`src/rtl/adder_sum_stage_pkg.sv`:
```
// Shared constants and state encoding for the registered sum stage of the prefix adder.
package adder_sum_stage_pkg;

  localparam int unsigned LEN_DATA  = 32;
  // carry, overflow, zero, negative stored alongside the sum
  localparam int unsigned FLAG_BITS = 4;

  typedef enum logic [1:0] {
    AddSumEmpty = 2'd0,
    AddSumBusy  = 2'd1,
    AddSumFull  = 2'd2
  } add_sum_state_e;

endpackage

```
`src/rtl/adder_sum_cell.sv`:
```
// Combinational carry, sum and NZCV-style flag computation from full-span group G/P.
module adder_sum_cell #(
  parameter int unsigned WIDTH = 32
) (
  input  logic [WIDTH-1:0] i_generate,
  input  logic [WIDTH-1:0] i_propogate,
  input  logic [WIDTH-1:0] i_bit_prop,
  input  logic             i_carry,
  output logic [WIDTH-1:0] o_sum,
  output logic             o_carry,
  output logic             o_overflow,
  output logic             o_zero,
  output logic             o_negative
);

  logic [WIDTH:0]   w_c;
  logic [WIDTH-1:0] w_sum;

  // Group terms span [i:0], so each carry needs only the adder carry-in.
  assign w_c   = {i_generate | (i_propogate & {WIDTH{i_carry}}), i_carry};
  assign w_sum = i_bit_prop ^ w_c[WIDTH-1:0];

  assign o_sum      = w_sum;
  assign o_carry    = w_c[WIDTH];
  assign o_overflow = w_c[WIDTH] ^ w_c[WIDTH-1];
  assign o_zero     = ~|w_sum;
  assign o_negative = w_sum[WIDTH-1];

endmodule

```
`src/rtl/adder_sum_stage.sv`:
```
// Final registered adder stage: computes sum/flags and holds them in a 2-entry skid buffer.
module adder_sum_stage
  import adder_sum_stage_pkg::*;
#(
  parameter int unsigned WIDTH = LEN_DATA
) (
  input  logic             i_clk,
  input  logic             i_rst,
  input  logic             i_in_valid,
  output logic             o_in_ready,
  input  logic [WIDTH-1:0] i_generate,
  input  logic [WIDTH-1:0] i_propogate,
  input  logic [WIDTH-1:0] i_bit_prop,
  input  logic             i_carry,
  output logic             o_out_valid,
  input  logic             i_out_ready,
  output logic [WIDTH-1:0] o_sum,
  output logic             o_carry,
  output logic             o_overflow,
  output logic             o_zero,
  output logic             o_negative
);

  localparam int unsigned ResW = WIDTH + FLAG_BITS;

  add_sum_state_e  r_state, w_state_d;
  logic [ResW-1:0] r_main, r_skid, w_res;
  logic [WIDTH-1:0] w_sum;
  logic w_carry, w_overflow, w_zero, w_negative;
  logic w_accept, w_deliver, w_load_main_in, w_load_main_skid, w_load_skid;

  adder_sum_cell #(
    .WIDTH(WIDTH)
  ) u_cell (
    .i_generate (i_generate),
    .i_propogate(i_propogate),
    .i_bit_prop (i_bit_prop),
    .i_carry    (i_carry),
    .o_sum      (w_sum),
    .o_carry    (w_carry),
    .o_overflow (w_overflow),
    .o_zero     (w_zero),
    .o_negative (w_negative)
  );

  assign w_res = {w_sum, w_carry, w_overflow, w_zero, w_negative};

  // Gating valid with reset keeps a beat from being taken in the reset cycle.
  assign o_in_ready  = !i_rst && (r_state != AddSumFull);
  assign o_out_valid = !i_rst && (r_state != AddSumEmpty);
  assign w_accept    = i_in_valid && o_in_ready;
  assign w_deliver   = o_out_valid && i_out_ready;

  always_comb begin
    w_state_d        = r_state;
    w_load_main_in   = 1'b0;
    w_load_main_skid = 1'b0;
    w_load_skid      = 1'b0;
    unique case (r_state)
      AddSumEmpty: begin
        if (w_accept) begin
          w_state_d      = AddSumBusy;
          w_load_main_in = 1'b1;
        end
      end
      AddSumBusy: begin
        if (w_accept && !w_deliver) begin
          w_state_d   = AddSumFull;
          w_load_skid = 1'b1;
        end else if (w_accept && w_deliver) begin
          w_load_main_in = 1'b1;
        end else if (w_deliver) begin
          w_state_d = AddSumEmpty;
        end
      end
      AddSumFull: begin
        if (w_deliver) begin
          w_state_d        = AddSumBusy;
          w_load_main_skid = 1'b1;
        end
      end
      default: w_state_d = AddSumEmpty;
    endcase
  end

  always_ff @(posedge i_clk) begin
    if (i_rst) begin
      r_state <= AddSumEmpty;
      r_main  <= '0;
      r_skid  <= '0;
    end else begin
      r_state <= w_state_d;
      if (w_load_main_in) begin
        r_main <= w_res;
      end else if (w_load_main_skid) begin
        r_main <= r_skid;
      end
      if (w_load_skid) begin
        r_skid <= w_res;
      end
    end
  end

  assign {o_sum, o_carry, o_overflow, o_zero, o_negative} = r_main;

endmodule
```
`config.mk`:
```
export PLATFORM = ihp-sg13g2
export DESIGN_NAME = adder_sum_stage
export DESIGN_NICKNAME = d
export VERILOG_FILES = /design/src/rtl/adder_sum_stage_pkg.sv /design/src/rtl/adder_sum_cell.sv /design/src/rtl/adder_sum_stage.sv
export SDC_FILE = /design/constraint.sdc
export NUM_CORES = 1
export LEC_CHECK = 0
export BUFFER_PORTS_ARGS = -buffer_cell sg13g2_buf_2
export CAP_MARGIN = 30
export CELL_PAD_IN_SITES_DETAIL_PLACEMENT = 0
export CELL_PAD_IN_SITES_GLOBAL_PLACEMENT = 1
export CORE_MARGIN = 20
export CORE_UTILIZATION = 41
export CTS_CLUSTER_DIAMETER = 150
export DETAILED_ROUTE_END_ITERATION = 16
export GPL_TIMING_DRIVEN = 0
export PLACE_DENSITY = 0.9
export SYNTH_ARGS = -nofsm -noshare
export SYNTH_HDL_FRONTEND = slang
export SYNTH_SLANG_ARGS = --single-unit
```
`constraint.sdc`:
```
create_clock -name i_clk -period 1.5 [get_ports i_clk]
set_clock_uncertainty 0.2 [all_clocks]
set_input_delay 0.225 -clock i_clk [delete_from_list [all_inputs] [get_ports i_clk]]
set_output_delay 0.225 -clock i_clk [all_outputs]
set_load 0.02 [all_outputs]
```
==> results.md, run 1 <==
- Outcome: complete, but fails checks
- Violations in the final reports: fanout limit
- Clock-pin slew on the worst setup and hold paths: 0.03 ns
- TritonCTS buffer count: 17
- Global router's overall resource usage: 8.59%
- Final GP Congestion: 0.604
- Antenna violations before repair: 0
- Final #Nets: 815
- Area growth syn-to-layout: 35.2%
- Cell at the root of the clock tree: sg13g2_buf_4
- Hold Path Depth: 4
- Crit path max fanout: 8
- Worst max-slew margin expressed relative to the limit: 89.3%
- Post-route ant nets: 0
- Tapcells inserted: 0
- Fin. Hold Viols: 0
- Fmax: 0.712 GHz
- Worst-case hold path end point: r_skid[18]
- Maximum count of clock buffers along a single path: 2
- Final critical delay including setup and external delays: 1.40 ns
- Placement row count: 35
- HPWL after detailed placement: 15.7 mm
- Data arrival at the endpoint of the critical path: 1.40 ns
- Via count: 3,785
- Worst Path Required: 1.50 ns
- Number of I/O pins: 139
- PD cells: 463 nW/um2
- Most used cells in the layout excluding fill and tap cells: sg13g2_buf_2, sg13g2_nor2_1, sg13g2_dfrbpq_1, sg13g2_tiehi, sg13g2_nand2_1
- Fin crit share: 93.6%
- Most common cell after layout, fill and taps aside: sg13g2_buf_2
- Port buffer count: 136
- Via-to-Cell Ratio: 5.26
- Pins over their slew limit: 0
- Clock Latency Late Sink: 0.33 ns
- Final design instance area without fill: 10,200 um2
- Worst r2r src: r_state[0]
- Maximum resistive drop on vdd: 7.97 mV
- Post-place instance area: 9480 um2
- Number of detailed-routing iterations run before antenna repair: 4
- Maximum number of pins on one net before global-route repair: 17
- First-pass GRT wire length: 28.9 mm
- Critical Path Source Type: flop
- Worst hold start: i_bit_prop[14]
- Horiz. Die Dim: 175 um
- Worst reg-to-reg setup slack: 0.1 ns
- DR DRC count: 0
- Number of flip-flops and latches in the synthesized netlist: 72
- Worst Max-Slew Pin Slew: 0.268 ns
- Share of final-layout standard cells stronger than drive strength 1: 31.1%
- Drt first-iter violations: 179
- Number of sinks driven by the clock tree: 72
- Number of diodes: 0
- Syn. warnings: 1
- H-Tree Depth: 4
- Final setup slack of the worst path: 0.0955 ns
- Hold/Removal Path Class: input port to flop
- Mean cell area of the mapped netlist: 16.7 um2
- CORE AREA: 17,800 um2
- Number of max-capacitance violations reported: 0
- Final setup vio count: 0
- Most used flip-flop cell after synthesis: sg13g2_dfrbpq_1
- Sequential cell area fraction in the yosys report: 46.9%
- Cell Area, Synth: 7520 um2
- Total congestion overflow after global routing: 0
- Drt wl/cell: 26.8 um
- Full die area: 30,800 um2
- CTS tree: built
- Leakage: 535 nW
- Starting density of the core: 42.1%
- Reg-to-reg critical path endpoint: r_skid[19]
- Post-synthesis cell type count: 24
- Post-Syn Instances: 451
- Worst setup timing slack at the placement stage: -0.450 ns
- Wire length reported by the detailed router: 19.3 mm
- Multi-input combinational cell area: 3530 um2
- Max-fanout violation count: 1
- # fillers: 1,030
- WS Path Type: flop to flop
- Setup crit end kind: flop
- Number of global-route vias before repair: 3,981
- Die boundary height: 175 um
- Area occupied by registers: 3530 um2
- Depth of the worst register-to-register path: 9
-- cell families (layout without fill, tap and decap cells) --
family,count (synthesis),count (layout),share of synthesized area [%]
AO/OA/AOI/OAI,75,75,10.2
XOR/XNOR,33,33,6.37
buffers and inverters,38,236,6.30
flip-flops,72,72,46.9
multiplexers,33,33,7.96
other,1,72,0.0965
AND/OR/NAND/NOR,199,199,22.2
-- timing repair --
action                                  CTS  global route
setup buffers                             1             0
endpoints found under the setup margin   53            61
hold buffers                              8             0
endpoints found under the hold margin     7             0
pin swaps                                 0             0
gates cloned                              0             0
resized for setup                        19            18
-- power breakdown --
group	total, mW	internal [mW]	switching (mW)
combinational	0.621	0.277	0.344
clock	1.35	0.818	0.533
sequential	2.73	2.70	0.0287
total	4.71	3.80	0.906
-- worst max-delay path by stage --
stage,startpoint,to,slack (ns),depth (start not counted)
global placement,i_carry,r_skid[1],-0.04,8
floorplan,i_carry,r_skid[1],0.18,8
detailed placement,i_carry,r_skid[1],-0.45,9
finish,r_state[0],r_skid[19],0.1,9
global route,r_state[0],r_skid[20],-0.01,9
CTS,r_state[1],r_main[24],0.004,9
-- sequential cells by signal, indices dropped and copies added, names as in the netlist --
| signal | cells |
|---|---|
| r_skid | 35 |
| r_state | 2 |
| r_main | 35 |
-- layer usage --
metal,wire (um),global-route usage (%)
Metal2,10000,21.3
Metal3,8530,13.8
Metal4,715,0.118
Metal5,25,0
-- Yosys cell counts, types with 4 or more instances --
library cell | number | area (um2)
sg13g2_a21oi_1 | 57 | 517
sg13g2_a21oi_2 | 15 | 218
sg13g2_buf_1 | 13 | 94.3
sg13g2_buf_16 | 4 | 181
sg13g2_buf_2 | 13 | 118
sg13g2_buf_4 | 4 | 58.1
sg13g2_dfrbpq_1 | 72 | 3530
sg13g2_inv_1 | 4 | 21.8
sg13g2_mux2_1 | 33 | 599
sg13g2_nand2_1 | 67 | 486
sg13g2_nor2_1 | 78 | 566
sg13g2_nor3_1 | 37 | 336
sg13g2_nor4_2 | 9 | 196
sg13g2_xnor2_1 | 31 | 450
-- metrics by stage --
step / std cells / utilization [%] / setup TNS [ns] / power [mW] / hold WS (ns)
2_1_floorplan: 522 / - / 0 / 3.09 / 0.0755
3_3_place_gp: 658 / 51.9 / -0.0601 / 3.33 / 0.0860
3_5_place_dp: 687 / 53.1 / -12.28 / 3.36 / 0.0914
4_1_cts: 721 / 56.7 / 0 / 4.73 / 0.000481
5_1_grt: 720 / 57.0 / -0.0390 / 4.87 / 0.00482
6_report: 720 / 57.0 / 0 / 4.71 / 0.0171
-- worst max-delay path: stages, from the launching register on --
cell,delay (ns)
sg13g2_dfrbpq_1,0.23
sg13g2_inv_1,0.07
sg13g2_nor2_1,0.11
sg13g2_nand2_1,0.07
sg13g2_buf_2,0.09
sg13g2_buf_2,0.12
sg13g2_buf_2,0.11
sg13g2_buf_2,0.13
sg13g2_nand2_1,0.07
sg13g2_a21oi_1,0.07
-- cell type report --
| type | count | share of cell area [%] |
|---|---|---|
| Buffer | 33 | 4.32 |
| Clock buffer | 17 | 3.85 |
| Clock inverter | 8 | 0.428 |
| Inverter | 4 | 0.232 |
| Multi-Input combinational cell | 340 | 34.7 |
| Sequential cell | 72 | 34.7 |
| Tie cell | 72 | 5.14 |
| Timing Repair Buffer | 174 | 16.6 |
Note: power is estimated with default switching activity, not from simulation.
==> run 2, diff against run 1 <==
==> constraint.sdc (replaced) <==
create_clock -name i_clk -period 1.5 [get_ports i_clk]
set_clock_uncertainty 0.2 [all_clocks]
set_input_delay 0.225 -clock i_clk [delete_from_list [all_inputs] [get_ports i_clk]]
set_output_delay 0.225 -clock i_clk [all_outputs]
set_load 0.1 [all_outputs]
==> results.md, run 2 (synthesis gave the netlist of run 1 again) <==
- Drt wl/cell: 27.4 um (+2.1%)
- Horiz. Die Dim: 175 um (unchanged)
- Setup crit end kind: flop
- Drt first-iter violations: 209 (+17%)
- Full die area: 30,800 um2 (unchanged)
- Biggest regs: r_main (35), r_skid (35), r_state (2)
- Net switching power: 1.13 mW (+24%)
- Setup repair after global routing missed its margin: false
- Via count: 3,905 (+3.2%)
- Fin. Hold Viols: 0 (unchanged)
- H-Tree Depth: 4 (unchanged)
- Final #Nets: 815 (unchanged)
- Antenna violations before repair: 0 (unchanged)
- Share of final-layout standard cells stronger than drive strength 1: 32.2% (+1.1 points)
- Maximum count of clock buffers along a single path: 2 (unchanged)
- Number of detailed-routing iterations run before antenna repair: 4 (unchanged)
- Final GP Congestion: 0.616 (+2.1%)
- Total congestion overflow after global routing: 0 (unchanged)
- Most common cell after layout, fill and taps aside: sg13g2_buf_2
- Via-to-Cell Ratio: 5.42 (+3.2%)
- Crit path buffers/inverters: 3 (-2)
- Violations in the final reports: fanout limit
- Fmax: 0.698 GHz (-1.9%)
- Starting density of the core: 42.1% (unchanged)
- Worst Setup SP: i_carry
- Placement row count: 35 (unchanged)
- Share of total power consumed by net switching: 22.8% (+3.6 points)
- Max-fanout violation count: 1 (unchanged)
- Number of diodes: 0 (unchanged)
- Tapcells inserted: 0 (unchanged)
- Critical Path Source Type: input port
- Port buffer count: 136 (unchanged)
- Clock Latency Late Sink: 0.33 ns (about the same)
- Global router's overall resource usage: 8.81% (+0.22 points)
- Sequential Power Share: 55.4% (-2.7 points)
- DR DRC count: 0 (unchanged)
- Total chip power: 4.93 mW (+4.8%)
- Number of global-route vias before repair: 4,078 (+2.4%)
- Wire length reported by the detailed router: 19.7 mm (+2.1%)
- WS Path Type: input port to flop
- Fin crit share: 95.5% (+1.8 points)
- Post-route ant nets: 0 (unchanged)
- Hold/Removal Path Class: input port to flop
- Most prevalent standard cell on the critical path: sg13g2_buf_16
- Worst max-slew margin expressed relative to the limit: 88.8% (-0.50 points)
- Most used cells in the layout excluding fill and tap cells: sg13g2_buf_2, sg13g2_nor2_1, sg13g2_tiehi
- Worst hold start: i_rst
- Worst Max-Slew Pin Slew: 0.281 ns (+0.0126 ns)
- Top delay family on crit path: simple AND/OR/NAND/NOR gates
- PD cells: 483 nW/um2 (+4.3%)
- Final setup vio count: 0 (unchanged)
- Leakage: 537 nW (+0.38%)
- First-pass GRT wire length: 29.8 mm (+3.1%)
- Fraction of power consumed by combinational cells: 17.0% (+3.8 points)
- Cell internal pwr: 3.81 mW (+0.19%)
- Maximum number of pins on one net before global-route repair: 17 (unchanged)
- CORE AREA: 17,800 um2 (unchanged)
- HPWL after detailed placement: 16.0 mm (+1.8%)
- Number of max-capacitance violations reported: 0 (unchanged)
- Worst r2r src: r_state[1]
- Worst setup timing slack at the placement stage: -0.411 ns (+0.0393 ns)
- Finished Core Util: 57.3% (+0.29 points)
- Maximum resistive drop on vdd: 8.44 mV (+5.9%)
- Cells traversed along the worst timing path: buf_16, buf_16, buf_2, a21oi_2, xnor2_1, nor4_2, nand4_1, or2_1, o21ai_1
- Worst path slowest cell: sg13g2_xnor2_1
- Die boundary height: 175 um (unchanged)
- Worst Path Required: 1.50 ns (about the same)
- Crit path max fanout: 8 (unchanged)
- Clock group share of total power: 27.6% (-1.1 points)
- TritonCTS buffer count: 17 (unchanged)
- Post-place instance area: 9490 um2 (about the same)
- Final design instance area without fill: 10,200 um2 (+0.52%)
- Number of sinks driven by the clock tree: 72 (unchanged)
- Number of I/O pins: 139 (unchanged)
- CTS tree: built
- Max incr delay on CP: 0.19 ns (-0.04 ns)
- Data arrival at the endpoint of the critical path: 1.43 ns (+0.03 ns)
- Final setup slack of the worst path: 0.0682 ns (-0.0272 ns)
- Cell at the root of the clock tree: sg13g2_buf_4
- Pins over their slew limit: 0 (unchanged)
- Final critical delay including setup and external delays: 1.43 ns (+0.0272 ns)
- Area growth syn-to-layout: 35.9%
- Outcome: complete, but fails checks
- Clock-pin slew on the worst setup and hold paths: 0.03 ns (about the same)
[run 2: path summary, 6_finish.rpt]
kind / end / slack, ns / depth (start not counted)
max: r_skid[1] / 0.07 / 9
min: r_main[2] / 0.006 / 3
max reg2reg: r_main[22] / 0.08 / 9
min reg2reg: r_skid[32] / 0.10 / 2
[run 2: timing repair]
action / 4_1_cts / 5_1_grt
hold buffers: 6 / 1
setup buffers: 1 / 0
endpoints found under the hold margin: 6 / 1
resized for setup: 28 / 20
endpoints found under the setup margin: 56 / 63
[run 2: worst reg2reg max path: cells and delay by family, from the launching register on]
family        cells  stage delay, ns
simple gates      3            0.26
flops             1            0.20
buf+inv           5            0.47
mux               1            0.16
[run 2: power by group through the flow]
stage	clock, mW	combinational (mW)	sequential (mW)
5_1_grt	1.46	0.898	2.74
4_1_cts	1.38	0.827	2.73
3_5_place_dp	0	0.808	2.76
3_3_place_gp	0	0.780	2.76
2_1_floorplan	0	0.317	2.98
6_report	1.36	0.839	2.73
[run 2: routing by layer]
metal | wire length [um] | vias up | track usage (%) | share of wire, %
Metal1 | - | 2026 | - | -
Metal2 | 10700 | 1820 | 22.5 | 54
Metal3 | 8680 | 57 | 13.7 | 44
Metal5 | 6 | - | 0 | 0.030
Metal4 | 322 | 2 | 0 | 1.6
[run 2: layout make-up]
cell class	count	area, um2
fillers	994	7620
multi-input cells	340	3540
flip-flops and latches	72	3530
repair buffers	173	1710
tie cells	72	523
plain buffers	34	457
clock buffers	17	392
clock inverters	8	43.5
inverters	4	23.6
[run 2: through the flow]
stage / TNS (ns) / cells / hold slack (ns)
5_1_grt: 0 / 720 / 0.0107
2_1_floorplan: 0 / 522 / 0.0755
4_1_cts: 0 / 719 / 0.00167
3_5_place_dp: -13.39 / 687 / 0.0907
3_3_place_gp: -0.157 / 658 / 0.0856
6_report: 0 / 720 / 0.00573
==> run 3, diff against run 2 <==
--- a/config.mk
+++ b/config.mk
@@ -10,11 +10,12 @@
 export CELL_PAD_IN_SITES_DETAIL_PLACEMENT = 0
 export CELL_PAD_IN_SITES_GLOBAL_PLACEMENT = 1
 export CORE_MARGIN = 20
-export CORE_UTILIZATION = 41
+export CORE_UTILIZATION = 42
 export CTS_CLUSTER_DIAMETER = 150
 export DETAILED_ROUTE_END_ITERATION = 16
 export GPL_TIMING_DRIVEN = 0
-export PLACE_DENSITY = 0.9
+export PLACE_DENSITY = 0.91
 export SYNTH_ARGS = -nofsm -noshare
 export SYNTH_HDL_FRONTEND = slang
+export SYNTH_HIERARCHICAL = 1
 export SYNTH_SLANG_ARGS = --single-unit
==> results.md, run 3 <==
- Outcome: complete, but fails checks
- Violations in the final reports: fanout limit, setup timing
- Biggest regs: r_main (36), r_skid (36), r_state (2)
- Starting density of the core: 43.3% (+1.2 points)
- Number of detailed-routing iterations run before antenna repair: 4 (unchanged)
- Proportion of netlist area held by the largest area contributor: 46.6% (-0.34 points)
- Post-Syn Instances: 463 (+2.7%)
- Fin. Hold Viols: 0 (unchanged)
- Top delay family on crit path: simple AND/OR/NAND/NOR gates
- Final setup vio count: 1 (+1)
- DR DRC count: 0 (unchanged)
- Number of I/O pins: 139 (unchanged)
- Clock group share of total power: 27.0% (-0.6 points)
- Wire length reported by the detailed router: 20.5 mm (+3.7%)
- Cells traversed along the worst timing path: dlygate4sd3_1, buf_2, xnor2_1, nor4_2, nand4_1, nor2_2, o21ai_1, a21oi_1
- Worst path slowest cell: sg13g2_dlygate4sd3_1
- Finished Core Util: 59.8% (+2.5 points)
- Worst setup timing slack at the placement stage: -0.539 ns (-0.128 ns)
- Area growth syn-to-layout: 38.0%
- Max-fanout violation count: 1 (unchanged)
- Worst Path Required: 1.51 ns (about the same)
- Crit path buffers/inverters: 2 (-1)
- CTS tree: built
- Final setup slack of the worst path: -0.00742 ns (-0.0756 ns)
- Antenna violations before repair: 0 (unchanged)
- Final #Nets: 856 (+5.0%)
- Cell type contributing the most total cell area after synthesis: sg13g2_dfrbpq_1
- Hold/Removal Path Class: input port to flop
- Share of total power consumed by net switching: 22.8% (-0.031 points)
- Max incr delay on CP: 0.36 ns (+0.17 ns)
- Number of max-capacitance violations reported: 0 (unchanged)
- Fraction of power consumed by combinational cells: 17.4% (+0.4 points)
- WS Path Type: input port to flop
- First-pass GRT wire length: 30.3 mm (+1.6%)
- Worst reg-to-reg setup slack: 0.06 ns (-0.02 ns)
- Syn. warnings: 4 (+3)
- Most common cell after layout, fill and taps aside: sg13g2_buf_2
- Sequential cell area fraction in the yosys report: 46.6% (-0.34 points)
- Cell at the root of the clock tree: sg13g2_buf_4
- Global router's overall resource usage: 8.80% (about the same)
- Leakage: 526 nW (-2.1%)
- Die boundary height: 176 um (+0.41%)
- Sequential Power Share: 55.6% (+0.2 points)
- Worst max-slew margin expressed relative to the limit: 89.5% (+0.66 points)
- Maximum resistive drop on vdd: 14.0 mV (+66%)
- Dominant cell by count in the synthesized netlist: sg13g2_nand2_1
- TritonCTS buffer count: 17 (unchanged)
- Post-synthesis cell type count: 30 (+25%)
- Crit path max fanout: 3 (-5)
- Fin crit share: 100% (+5.0 points)
- Maximum count of clock buffers along a single path: 2 (unchanged)
- Maximum number of pins on one net before global-route repair: 17 (unchanged)
- Net switching power: 1.15 mW (+2.4%)
- Mean cell area of the mapped netlist: 16.8 um2 (+0.84%)
- Drt wl/cell: 26.9 um (-1.6%)
- Drt first-iter violations: 199 (-4.8%)
- Setup TNS: -0.00742 ns (-0.00742 ns)
- Post-route ant nets: 0 (unchanged)
- Full die area: 31,000 um2 (+0.82%)
- Cell internal pwr: 3.90 mW (+2.5%)
- Horiz. Die Dim: 176 um (+0.41%)
- Top post-synthesis cells by count: sg13g2_nand2_1, sg13g2_a21oi_1, sg13g2_dfrbpq_1
- Via count: 4,118 (+5.5%)
- PD cells: 471 nW/um2 (-2.5%)
- Final GP Congestion: 0.572 (-7.2%)
- Data arrival at the endpoint of the critical path: 1.52 ns (+0.09 ns)
- Number of flip-flops and latches in the synthesized netlist: 74 (+2.8%)
- Pins over their slew limit: 0 (unchanged)
- Fmax: 0.663 GHz (-5.0%)
- Worst hold margin: 0.00759 ns (+0.00185 ns)
- Number of diodes: 0 (unchanged)
- Number of sinks driven by the clock tree: 74 (+2.8%)
- Number of global-route vias before repair: 4,234 (+3.8%)
- Most used cells in the layout excluding fill and tap cells: sg13g2_buf_2, sg13g2_nand2_1, sg13g2_a21oi_1
- # fillers: 957 (-3.7%)
- Main area contributors after synthesis: sg13g2_dfrbpq_1, sg13g2_a21oi_1, sg13g2_nand2_1
- Clock Latency Late Sink: 0.34 ns (about the same)
- Via-to-Cell Ratio: 5.43 (about the same)
- CORE AREA: 18,000 um2 (+0.71%)
- Setup crit end kind: flop
- Share of final-layout standard cells stronger than drive strength 1: 35.2% (+3.0 points)
- Tapcells inserted: 0 (unchanged)
- Port buffer count: 136 (unchanged)
- Total congestion overflow after global routing: 0 (unchanged)
- HPWL after detailed placement: 16.2 mm (+0.98%)
- H-Tree Depth: 4 (unchanged)
- Clock-pin slew on the worst setup and hold paths: 0.03 ns (about the same)
- Final critical delay including setup and external delays: 1.51 ns (+0.0756 ns)
- Cell Area, Synth: 7780 um2 (+3.5%)
- Worst Max-Slew Pin Slew: 0.264 ns (-0.0165 ns)
- Placement row count: 35 (unchanged)
- Most used flip-flop cell after synthesis: sg13g2_dfrbpq_1
- Critical Path Source Type: input port
==> run 3: worst paths after layout <==
check,endpoint,from,depth (start not counted)
setup / recovery,r_main[1],i_bit_prop[24],8
hold / removal,r_skid[12],i_bit_prop[8],4
setup reg to reg,r_main[19],r_state[0],8
hold reg to reg,r_main[3],r_main[3],2
==> run 3: cell families (layout without fill, tap and decap cells) <==
logic type | count (synthesis) | after routing | synth area share, %
flip-flops | 74 | 74 | 46.6
other | 1 | 74 | 0.0932
AND/OR/NAND/NOR | 138 | 138 | 14.9
AO/OA/AOI/OAI | 180 | 180 | 24.5
XOR/XNOR | 33 | 33 | 6.15
buffers and inverters | 37 | 260 | 7.86
==> run 3: through the flow <==
stage | std cells | power (mW) | area [um2]
2_1_floorplan | 536 | 3.38 | 8310
3_3_place_gp | 672 | 3.61 | 9550
3_5_place_dp | 705 | 3.65 | 9790
4_1_cts | 754 | 5.05 | 10600
5_1_grt | 759 | 5.22 | 10700
6_report | 759 | 5.06 | 10700
==> run 3: metal layers <==
metal	wire length (um)	track usage (%)	share of wire [%]	up-vias
Metal1	-	-	-	2158
Metal2	11400	23.0	56	1880
Metal3	8620	13.3	42	80
Metal4	393	0.0587	1.9	0
Metal5	0	0	0	-
==> run 3: worst register-to-register path: stages (launching register included) <==
cell             delay (ns)
sg13g2_dfrbpq_2        0.22
sg13g2_nand2b_1        0.12
sg13g2_nand3_1         0.07
sg13g2_buf_4           0.11
sg13g2_buf_4           0.12
sg13g2_buf_4           0.11
sg13g2_buf_1           0.19
sg13g2_o21ai_1         0.11
sg13g2_a21oi_2         0.07
==> run 3: timing repair <==
action / in CTS / in global routing
hold buffers: 19 / 0
pin swaps: 2 / 7
setup buffers: 7 / 5
resized for setup: 18 / 17
endpoints found under the setup margin: 59 / 60
endpoints found under the hold margin: 19 / 0
==> run 3: layout make-up <==
cell class	instances	area, um2	share of cell area [%]
multi-input combinational	351	3570	33.3
clock buffer	17	392	3.65
inverter	1	5.44	0.0507
timing repair buffer	200	1970	18.3
sequential	74	3630	33.8
buffer	36	606	5.64
tie	74	537	5.00
clock inverter	6	32.7	0.304
==> run 3: power by group through the flow <==
| stage | clock network, mW | registers (mW) | logic, mW |
|---|---|---|---|
| finish | 1.37 | 2.81 | 0.877 |
| detailed placement | 0 | 2.84 | 0.809 |
| global placement | 0 | 2.83 | 0.779 |
| global route | 1.47 | 2.82 | 0.935 |
| CTS | 1.39 | 2.81 | 0.859 |
| floorplan | 0 | 3.06 | 0.317 |
